<file path="src/rtl/high_score_reader.sv">
// rtl/high_score_reader.sv - scans the score RAM for the highest score and presents it as BCD digits
//
// Ports:
//   clk, rst          system clock, asynchronous active-high reset
//   start             one-cycle pulse from the shaped high-score button
//   ram_gnt           access controller grants the shared RAM port to this block
//   ram_rdata         RAM read data, valid READ_LAT cycles after ram_addr
//   ram_req           request for the RAM port (held through REQ/SCAN/DRAIN)
//   ram_addr          RAM read address, 0 whenever ram_req is low or no read is issued
//   busy              high in every state except IDLE
//   done              one-cycle pulse coincident with the first cycle of an updated result
//   hs_valid          result registers hold a completed scan
//   hs_addr           slot holding the maximum score (lowest slot on ties)
//   hs_hund/tens/ones BCD digits of the maximum score
//
// Build option: define HS_LEADING_BLANK_EN to load leading-zero hundreds/tens digits
// as 4'hF, the blank code understood by the seven-segment driver.

module high_score_reader #(
    parameter int ADDR_W   = 3,
    parameter int DEPTH    = 8,
    parameter int DATA_W   = 8,
    parameter int READ_LAT = 1
) (
    input  logic              clk,
    input  logic              rst,
    input  logic              start,
    input  logic              ram_gnt,
    input  logic [DATA_W-1:0] ram_rdata,
    output logic              ram_req,
    output logic [ADDR_W-1:0] ram_addr,
    output logic              busy,
    output logic              done,
    output logic              hs_valid,
    output logic [ADDR_W-1:0] hs_addr,
    output logic [3:0]        hs_hund,
    output logic [3:0]        hs_tens,
    output logic [3:0]        hs_ones
);

    localparam int BCD_W     = 12;
    localparam int STEP_MAX  = (DATA_W > READ_LAT) ? DATA_W : READ_LAT;
    localparam int STEP_W    = $clog2(STEP_MAX + 1);
    localparam logic [ADDR_W-1:0] LAST_ADDR = ADDR_W'(DEPTH - 1);

    typedef enum logic [2:0] {
        S_IDLE,
        S_REQ,
        S_SCAN,
        S_DRAIN,
        S_CONV,
        S_DONE
    } state_t;

    state_t state, state_next;

    logic [ADDR_W-1:0]       addr_cnt;
    logic [STEP_W-1:0]       step_cnt;
    logic [READ_LAT-1:0]     vld_sr;
    logic [ADDR_W-1:0]       tag_sr [READ_LAT];
    logic [DATA_W-1:0]       max_val;
    logic [ADDR_W-1:0]       max_addr;
    // Double-dabble working register: BCD digits above the binary operand.
    logic [BCD_W+DATA_W-1:0] dd_sr;
    logic [BCD_W+DATA_W-1:0] dd_adj;

    logic scanning;
    logic abort;
    logic issue;
    logic cmp_hit;

    logic [3:0] raw_hund, raw_tens, raw_ones;
    logic [3:0] disp_hund, disp_tens;

    function automatic logic [BCD_W-1:0] add3(input logic [BCD_W-1:0] b);
        logic [BCD_W-1:0] r;
        r = b;
        for (int d = 0; d < BCD_W / 4; d++) begin
            if (r[d*4 +: 4] >= 4'd5) begin
                r[d*4 +: 4] = r[d*4 +: 4] + 4'd3;
            end
        end
        return r;
    endfunction

    assign scanning = (state == S_SCAN) || (state == S_DRAIN);
    // Losing the grant mid-scan invalidates everything gathered so far.
    assign abort    = scanning && !ram_gnt;
    assign issue    = (state == S_SCAN) && ram_gnt;
    // Strict greater-than keeps the lowest address on ties.
    assign cmp_hit  = scanning && ram_gnt && vld_sr[READ_LAT-1] && (ram_rdata > max_val);
    assign busy     = (state != S_IDLE);

    assign dd_adj   = {add3(dd_sr[DATA_W +: BCD_W]), dd_sr[DATA_W-1:0]};

    assign raw_hund = dd_sr[DATA_W+8 +: 4];
    assign raw_tens = dd_sr[DATA_W+4 +: 4];
    assign raw_ones = dd_sr[DATA_W   +: 4];

`ifdef HS_LEADING_BLANK_EN
    always_comb begin
        disp_hund = raw_hund;
        disp_tens = raw_tens;
        if (raw_hund == 4'd0) begin
            disp_hund = 4'hF;
            if (raw_tens == 4'd0) begin
                disp_tens = 4'hF;
            end
        end
    end
`else
    assign disp_hund = raw_hund;
    assign disp_tens = raw_tens;
`endif

    always_ff @(posedge clk or posedge rst) begin
        if (rst) begin
            state <= S_IDLE;
        end else begin
            state <= state_next;
        end
    end

    always_comb begin
        state_next = state;
        ram_req    = 1'b0;
        ram_addr   = '0;
        case (state)
            S_IDLE: begin
                if (start) begin
                    state_next = S_REQ;
                end
            end
            S_REQ: begin
                ram_req = 1'b1;
                if (ram_gnt) begin
                    state_next = S_SCAN;
                end
            end
            S_SCAN: begin
                ram_req  = 1'b1;
                ram_addr = addr_cnt;
                if (!ram_gnt) begin
                    state_next = S_REQ;
                end else if (addr_cnt == LAST_ADDR) begin
                    state_next = S_DRAIN;
                end
            end
            S_DRAIN: begin
                ram_req = 1'b1;
                if (!ram_gnt) begin
                    state_next = S_REQ;
                end else if (step_cnt == STEP_W'(READ_LAT - 1)) begin
                    state_next = S_CONV;
                end
            end
            S_CONV: begin
                if (step_cnt == STEP_W'(DATA_W - 1)) begin
                    state_next = S_DONE;
                end
            end
            S_DONE: begin
                state_next = S_IDLE;
            end
            default: begin
                state_next = S_IDLE;
            end
        endcase
    end

    always_ff @(posedge clk or posedge rst) begin
        if (rst) begin
            addr_cnt <= '0;
            step_cnt <= '0;
            vld_sr   <= '0;
            for (int i = 0; i < READ_LAT; i++) begin
                tag_sr[i] <= '0;
            end
            max_val  <= '0;
            max_addr <= '0;
            dd_sr    <= '0;
            done     <= 1'b0;
            hs_valid <= 1'b0;
            hs_addr  <= '0;
            hs_hund  <= '0;
            hs_tens  <= '0;
            hs_ones  <= '0;
        end else begin
            done <= (state == S_DONE);

            // Address counter: restart at 0 on every entry into SCAN.
            if (state == S_REQ) begin
                addr_cnt <= '0;
            end else if (issue) begin
                addr_cnt <= addr_cnt + ADDR_W'(1);
            end

            // Step counter times DRAIN and CONV; it restarts on every state change.
            if (state_next != state) begin
                step_cnt <= '0;
            end else if ((state == S_DRAIN) || (state == S_CONV)) begin
                step_cnt <= step_cnt + STEP_W'(1);
            end

            // Read-latency tag pipeline: each issued address travels with its valid bit.
            vld_sr[0] <= issue;
            tag_sr[0] <= addr_cnt;
            for (int i = 1; i < READ_LAT; i++) begin
                vld_sr[i] <= vld_sr[i-1];
                tag_sr[i] <= tag_sr[i-1];
            end

            if (cmp_hit) begin
                max_val  <= ram_rdata;
                max_addr <= tag_sr[READ_LAT-1];
            end

            if (abort || ((state == S_IDLE) && start)) begin
                vld_sr   <= '0;
                max_val  <= '0;
                max_addr <= '0;
            end

            // The final compare lands on the DRAIN->CONV edge, so seed from the
            // post-compare maximum.
            if ((state == S_DRAIN) && (state_next == S_CONV)) begin
                dd_sr <= {{BCD_W{1'b0}}, (cmp_hit ? ram_rdata : max_val)};
            end else if (state == S_CONV) begin
                dd_sr <= dd_adj << 1;
            end

            if (state == S_DONE) begin
                hs_valid <= 1'b1;
                hs_addr  <= max_addr;
                hs_hund  <= disp_hund;
                hs_tens  <= disp_tens;
                hs_ones  <= raw_ones;
            end
        end
    end

endmodule

</file>
<file path="config.mk">
export PLATFORM = ihp-sg13g2
export DESIGN_NAME = high_score_reader
export DESIGN_NICKNAME = d
export VERILOG_FILES = /design/src/rtl/high_score_reader.sv
export SDC_FILE = /design/constraint.sdc
export NUM_CORES = 1
export LEC_CHECK = 0
export ABC_AREA = 1
export CAP_MARGIN = 10
export CORE_ASPECT_RATIO = 1.5
export CORE_MARGIN = 20
export CORE_UTILIZATION = 35
export DETAILED_ROUTE_END_ITERATION = 8
export DONT_BUFFER_PORTS = 1
export GPL_TIMING_DRIVEN = 0
export PLACE_DENSITY = 0.59
export SLEW_MARGIN = 20
export SYNTH_ARGS = -nofsm -noshare
export SYNTH_HDL_FRONTEND = slang
export SYNTH_SLANG_ARGS = --single-unit
</file>
<file path="constraint.sdc">
create_clock -name clk -period 2.1 [get_ports clk]
set_input_delay 0.63 -clock clk [delete_from_list [all_inputs] [get_ports clk]]
set_output_delay 0.63 -clock clk [all_outputs]
set_load 0.05 [all_outputs]
</file>
### After elaboration in Yosys (flattened, before gate mapping)

Cells that the tools add are included.

| operators by class | value |
|---|---|
| $add $sub $neg | 5 |
| equality and inequality tests | 9 |
| reductions and logical operators | 19 |
| $lt $le $gt $ge | 4 |
| multiplexer cells | 24 |

Operator list:

| kind | number |
|---|---|
| $mux W20 | 2 |
| $mux W3 | 13 |
| $mux W4 | 4 |
| $mux W8 | 2 |
| $pmux W3 S5 | 1 |
| $eq A3 B3 Y1 const B | 4 |
| $ge A4 B3 Y1 const B | 3 |
| $add A4 B2 Y4 const B | 2 |
| $gt A8 B8 Y1 | 1 |
| $reduce_bool A2 Y1 | 4 |
| $logic_and A1 B1 Y1 | 7 |
| $eq A3 B2 Y1 const B | 2 |
| $add A4 B1 Y4 const B | 1 |
| $eq A4 B3 Y1 const B | 1 |
| $logic_not A4 Y1 | 1 |
| $add A3 B1 Y3 const B | 1 |
| $add A3 B2 Y3 const B | 1 |
| $eq A3 B1 Y1 const B | 1 |
| $logic_not A3 Y1 | 1 |
| $logic_or A1 B1 Y1 | 3 |
| $ne A3 B3 Y1 | 1 |
| $reduce_bool A3 Y1 | 1 |
| $reduce_or A3 Y1 | 1 |
| $mux W1 | 2 |
| $logic_not A1 Y1 | 1 |

| storage, ports and cells | value |
|---|---|
| flip-flop bits (word level) | 62 |
| word-level logic and storage cells | 75 |
| output and inout bits | 22 |
| bits of input ports | 12 |

### Longest topological paths before layout

Gate-level depths: netlist of the first run.

| logic depth | value |
|---|---|
| depth in word-level cells | 7 |
| depth in mapped cells | 12 |

### Worst setup path before layout of the first run

OpenSTA, ideal clock, no wires.

| timing path | value |
|---|---|
| kind | input -> register |
| from | in ram_rdata[6] |
| to | reg max_addr[0] |
| cell stages on the path | 12 |
| path slack | 0.648 ns |
| arrival time | 1.323 ns |
| setup time | 0.129 ns |
| buffers on the path | 0 |
| path through | inv_1 > nand2_1 > nand2_1 > nor2_1 > inv_1 > nor2_1 > nand2_1 > nand2_2 > nand2_2 > inv_1 > nand2_1 > o21ai_1 |

| between the ends | value |
|---|---|
| cells in the longest elaborated chain, start to end | 3 |

Ends and longest elaborated chain:

| what | line | text |
|---|---|---|
| start: declaration | 29 | `input logic [DATA_W-1:0] ram_rdata,` |
| $gt A8 B8 Y1 | 91 | `assign cmp_hit = scanning && ram_gnt && vld_sr[READ_LAT-1] && (ram_rdata > max_val);` |
| $logic_and A1 B1 Y1 | 91 |  |
| $reduce_bool A2 Y1 (no line) | - |  |
| end signal: assignment | 215 | `max_addr <= tag_sr[READ_LAT-1];` |
| end: declaration | 62 | `logic [ADDR_W-1:0] max_addr;` |

Every way passes these cells.
A chain may end at the register's enable or synchronous reset.

### Final worst setup path of the first run

| timing path | value |
|---|---|
| from | reg state[2] |
| to | out ram_addr[1] |

| between the ends | value |
|---|---|
| cells in the longest elaborated chain, start to end | 2 |

Ends and longest elaborated chain:

| what | line | text |
|---|---|---|
| start: declaration | 55 | `state_t state, state_next;` |
| start signal: assignment | 120 | `state <= state_next;` |
| $eq A3 B2 Y1 | 128 | `case (state)` |
| $mux W3 | 128 |  |
| end: declaration | 31 | `output logic [ADDR_W-1:0] ram_addr,` |

Every way passes these cells.

==> results of run 1 <==
==> worst paths after layout <==
kind,cells past startpoint,to
max in group asynchronous,4,dd_sr[7]
min in group asynchronous,3,hs_hund[0]
worst min-delay path,0,tag_sr[2]
worst min register to register,0,tag_sr[2]
worst max-delay path,5,ram_addr[1]
worst max register to register,11,dd_sr[3]
==> layout make-up <==
class                      instances  area (um^2)  area share
timing repair buffer              23        166.9     0.02649
sequential                        62         3037      0.4820
clock buffer                      17        749.3      0.1189
clock inverter                     2        10.89    0.001728
multi-input combinational        229         2019      0.3205
buffer                             5        50.80    0.008062
inverter                          48        266.7     0.04233
==> sequential cells by signal (all words and copies together), names as in the netlist, 3 cells and up <==
name / flops
dd_sr: 20
state: 3
tag_sr: 3
step_cnt: 4
hs_ones: 4
hs_addr: 3
max_addr: 3
max_val: 8
addr_cnt: 3
hs_tens: 4
hs_hund: 4
==> synth_stat cells <==
cell      instances  area share
a21o_1            4      0.0095
a21oi_1          20       0.034
a22oi_1          11       0.022
and2_1            2      0.0034
and3_1            8       0.019
buf_1             3      0.0041
buf_4             2      0.0054
dfrbpq_1         62        0.57
inv_1            45       0.046
inv_2             3      0.0041
nand2_1          63       0.085
nand2_2           4      0.0081
nand2b_1          2      0.0034
nand2b_2          1      0.0027
nand3_1          26       0.044
nor2_1           42       0.057
nor2_2            2      0.0041
nor2b_1           3      0.0051
nor3_1            5      0.0084
nor3_2            1      0.0030
nor4_2            1      0.0041
o21ai_1          27       0.046
or2_1             1      0.0017
xnor2_1           2      0.0054
xor2_1            4       0.011
==> metal layers <==
layer	GRT usage	vias up	share of wire
Metal2	0.1429	1063	0.60
Metal5	0	-	0
Metal4	0	0	0.0067
Metal1	-	1262	-
Metal3	0.07410	14	0.40
==> power groups by stage <==
stage	Sequential, W	Clock (W)	Combinational (W)
detailed placement	0.00258	0	0.000770
CTS	0.00257	0.00158	0.000778
global placement	0.00257	0	0.000728
finish	0.00255	0.00156	0.000768
floorplan	0.00251	0	0.000592
global route	0.00259	0.00163	0.000878
==> logic make-up after synthesis <==
family / Yosys count / synth area share
AOI/OAI and AO/OA: 62 / 0.1110
xor gates and xnor gates: 6 / 0.01621
buffers and inverters: 53 / 0.05909
DFF: 62 / 0.5652
and+or+nand+nor: 161 / 0.2485
==> worst max-delay path: cells and delay by family (launching register included) <==
kind | cells | cell delay [ps]
flops | 1 | 210
simple gates | 3 | 570
buf+inv | 2 | 170
==> through the flow <==
step	hold slack [ps]	area (um^2)	worst slack, ps	total power (W)
global placement	195.5	5374	-254.0	0.003302
global route	207.7	6301	145.9	0.005094
floorplan	193.0	5374	174.6	0.003104
CTS	204.9	6301	219.5	0.004920
detailed placement	197.4	5541	131.1	0.003348
finish	204.3	6301	235.3	0.004875
==> cells in the final DEF (no fill, tap or decap), types with 3 or more instances in the layout <==
cell | synthesis | final
o21ai_1 | 27 | 27
nor2b_1 | 3 | 3
nand3_1 | 26 | 26
nor2_1 | 42 | 42
buf_16 | 0 | 16
nand2_2 | 4 | 4
dfrbpq_1 | 62 | 62
nand2_1 | 63 | 63
inv_1 | 45 | 47
inv_2 | 3 | 3
nor3_1 | 5 | 5
xor2_1 | 4 | 4
and3_1 | 8 | 8
buf_1 | 3 | 26
a21oi_1 | 20 | 20
a22oi_1 | 11 | 11
a21o_1 | 4 | 4
==> flow_metrics.py, run 1 <==
metrics = {
    "global_routing": {
        "grt_pass1_vias": 2398,
        "grt_overflow_total": 0,
        "grt_pass1_wl_um": 15310,
        "antenna_found_initial": 0,
        "grt.total_usage": 0.05213,
        "grt_max_degree": 17,
    },
    "setup_path": {
        "crit_path_top_delay_cell": "nor2_1",
        "cp.arrival_ps": 1230,
        "path_class": "register to primary output",
        "cp-end-kind": "primary output",
        "r2r_slack_ps": 580,
        "worstPathRequired_ps": 1470,
        "worstPathCellList": "inv_2 > nand2_2 > nor2_1 > inv_1 > nor2_1",
        "r2r_start": "state[2]",
        "critical_path.max_stage_delay_ps": 380,
        "cp_max_fo": 6,
        "critPathLaunchType": "register",
        "critical_path.startpoint": "state[2]",
        "crit_top_cell": "nor2_1",
    },
    "min_path": {
        "hp-start": "addr_cnt[2]",
        "holdCritPathClass": "register to register",
    },
    "layout": {
        "syn_to_final_growth_pct": 17.25,
        "drive_gt1_frac": 0.08031,
        "finalNonFillerCells": 386,
        "diodes": 0,
        "final_nets": 398,
        "final_util": 0.4241,
        "fillers": 897,
    },
    "power": {
        "pwr-share-comb": 0.158,
        "peakVddDrop_uv": 9153,
        "pwr_density_cell_nw_per_um2": 773.6,
        "p_sw_w": 0.001340,
        "pwr-share-clk": 0.319,
        "seq_power_share": 0.523,
        "p_leak_nw": 571.4,
        "power.share.switching": 0.2750,
        "intPower_w": 0.003534,
    },
    "die": {
        "core-area_um2": 14860,
        "die_y_um": 191.8,
        "die-area_um2": 27070,
        "rows": 39,
        "die_w_um": 141.2,
        "initial_core_util": 0.3617,
        "nWellTaps": 0,
        "io_pins": 34,
    },
    "clock_network": {
        "cts_root_buf": "buf_8",
        "post_cts_resized": 0,
        "hold_buffers": 0,
        "clock_latency_ps": 290,
        "cts.sinks": 62,
        "clk_pin_slew_ps": 30,
        "postCtsSetupBuffers": 0,
        "cts_tree": "built",
        "cts_buffers": 17,
        "htreeDepth": 4,
        "clockBufferDepth": 2,
    },
    "route": {
        "vias": 2339,
        "final_antenna_net_count": 0,
        "drc_errors": 0,
        "wl_metal2_um": 5724,
        "routed_wl_um": 9581,
        "drt_iter0_drc": 117,
        "wl_metal4_um": 64,
        "wl_metal3_um": 3792,
        "vias_per_cell": 6.060,
        "wl_per_cell_um": 24.82,
        "first_pass_iters": 4,
    },
    "timing": {
        "fmax_mhz": 536.3,
        "period_share": 0.8880,
        "drv_fanout": 1,
        "fin_worst_skew_ps": 4.772,
        "slew_headroom": 0.8105,
        "slew_viol_final": 0,
        "rsz0062_at_grt": "false",
        "hold_viol": 0,
        "fin_crit_ps": 1865,
        "fin_tns_setup_ps": 0,
        "setup_viol_count_final": 0,
        "worst_pin_slew_ps": 475.2,
    },
    "placement": {
        "place.gp.congestion": 0.4784,
        "port-buffer-count": 0,
        "dp.cells": 367,
        "hpwl_um": 7440,
    },
    "synthesis": {
        "synth_nets": 356,
        "syn_inst": 344,
        "yosysWarnings": 1,
        "mappedNetlistArea_um2": 5374,
        "synthDistinctLibCells": 25,
        "synth-seq-cells": 62,
        "seq_area_frac_synth": 0.5652,
        "avgSynthCellArea_um2": 15.62,
    },
    "run": {
        "maxCapViolations": 0,
    },
    "run_status": {
        "violations": "fanout limit",
        "status": "complete, but fails checks",
    },
}
No activity file was read; power rests on OpenSTA's default activity.
==> run 2, diff against run 1 <==
PLACE_DENSITY = 0.57   (was 0.59)
==> run 2 against run 1 <==
  * The flow still finishes with violations (fanout limit)
  * Hold slack about the same
  * Count of clock-buffer cells in the layout unchanged
  * Combinational power up 0.7%
  * Fmax down 0.79%
  * Largest power group unchanged
  * Utilization unchanged
  * Power up 0.48%
  * Clock skew up 23 ps
  * Sequential cell count unchanged
  * Critical path depth unchanged
  * Global-route usage up 0.18 points
==> flow_metrics.py, run 2 (same netlist as run 1, synthesis figures left out) <==
metrics = {
    "run_status": {
        "status": "complete, but fails checks",
        "violations": "fanout limit",
    },
    "route": {
        "final_antenna_net_count": 0,
        "wl_metal4_um": 123,
        "wl_metal3_um": 3786,
        "wl_metal2_um": 6057,
        "vias_per_cell": 6.150,
        "vias": 2374,
        "first_pass_iters": 4,
        "drt_iter0_drc": 107,
        "wl_per_cell_um": 25.82,
        "drc_errors": 0,
        "routed_wl_um": 9967,
    },
    "setup_path": {
        "cp.arrival_ps": 1250,
        "cp_max_fo": 6,
        "r2r_slack_ps": 550,
        "path_class": "register to primary output",
        "worstPathRequired_ps": 1470,
        "critPathLaunchType": "register",
        "cp-end-kind": "primary output",
    },
    "placement": {
        "pre_cts_ws_ps": 121.9,
        "place.gp.congestion": 0.4815,
        "hpwl_um": 7659,
        "port-buffer-count": 0,
    },
    "clock_network": {
        "clockBufferDepth": 2,
        "clock_latency_ps": 300,
        "post_cts_resized": 0,
        "postCtsSetupBuffers": 0,
        "hold_buffers": 0,
        "cts_buffers": 17,
        "clk_pin_slew_ps": 30,
        "htreeDepth": 4,
        "cts_tree": "built",
        "cts.sinks": 62,
        "cts_root_buf": "buf_8",
    },
    "die": {
        "rows": 39,
        "die-area_um2": 27070,
        "initial_core_util": 0.3617,
        "die_w_um": 141.2,
        "die_y_um": 191.8,
        "io_pins": 34,
        "core-area_um2": 14860,
        "nWellTaps": 0,
    },
    "layout": {
        "drive_gt1_frac": 0.08031,
        "largest-register": "dd_sr",
        "largest_reg_flops": 20,
        "final_nets": 398,
        "syn_to_final_growth_pct": 17.25,
        "diodes": 0,
        "mostFrequentLayoutCells": "nand2_1 (63), dfrbpq_1 (62), inv_1 (47)",
        "layout_commonest_cell": "nand2_1",
        "top_regs": "dd_sr x20, max_val x8",
    },
    "timing": {
        "whs_ps": 204.3,
        "fin_worst_skew_ps": 27.41,
        "hold_viol": 0,
        "setup_viol_count_final": 0,
        "worst_pin_slew_ps": 464.9,
        "fmax_mhz": 532.0,
        "period_share": 0.8950,
        "slew_headroom": 0.8146,
        "slew_viol_final": 0,
        "drv_fanout": 1,
        "rsz0062_at_grt": "false",
        "postLayoutSetupSlackWorst_ps": 220.4,
        "fin_crit_ps": 1880,
    },
    "global_routing": {
        "grt_overflow_total": 0,
        "grt_pass1_vias": 2365,
        "grt.total_usage": 0.05397,
        "antenna_found_initial": 0,
        "grt_max_degree": 17,
        "grt_pass1_wl_um": 15770,
    },
    "power": {
        "power_w": 0.004898,
        "peakVddDrop_uv": 10110,
        "p_leak_nw": 572.6,
        "pwr_density_cell_nw_per_um2": 777.3,
    },
    "run": {
        "maxCapViolations": 0,
    },
    "min_path": {
        "holdCritPathClass": "register to register",
    },
}
==> run 2: cell counts in the layout (fill, tap and decap cells not counted) <==
No cell type changed its count.
==> run 2: power breakdown <==
part | switching (W) | total [W] | internal, W
registers | 0.000419 | 0.00256 | 0.00214
logic | 0.000518 | 0.000773 | 0.000255
clock network | 0.000426 | 0.00157 | 0.00114
==> run 2: final timing paths <==
check | start | endpoint | cells after the start
hold / removal | addr_cnt[2] | tag_sr[2] | 0
setup reg to reg | state[2] | dd_sr[3] | 11
setup / recovery | state[2] | ram_addr[1] | 5
min in group asynchronous | rst | max_val[4] | 3
max in group asynchronous | rst | max_addr[1] | 4
hold reg to reg | addr_cnt[2] | tag_sr[2] | 0
==> run 2: cell type report <==
type	instances	area [um^2]
Fill cell	899	8559
Sequential cell	62	3037
Multi-Input combinational cell	229	2019
Clock buffer	17	749.3
Inverter	48	266.7
Timing Repair Buffer	23	166.9
Buffer	5	50.80
Clock inverter	2	10.89
==> run 2: critical path, stage by stage (launching register included) <==
cell and delay (ps):
dfrbpq_1 210, inv_2 50, nand2_2 90, nor2_1 100, inv_1 120, nor2_1 380
==> run 2: metal layers <==
layer | vias up | GRT usage | share of wire
Metal1 | 1265 | - | -
Metal2 | 1081 | 0.1540 | 0.61
Metal3 | 28 | 0.07212 | 0.38
Metal4 | 0 | 0 | 0.012
Metal5 | - | 0 | 0
==> run 2: metrics by stage <==
stage                     cells  utilization  setup TNS (ps)  cell area [um^2]
after global placement      344       0.3617          -15120              5374
after detailed placement    367       0.3729               0              5541
final                       386       0.4241               0              6301
after floorplan             344            -               0              5374
after global routing        386       0.4241               0              6301
after CTS                   386       0.4241               0              6301
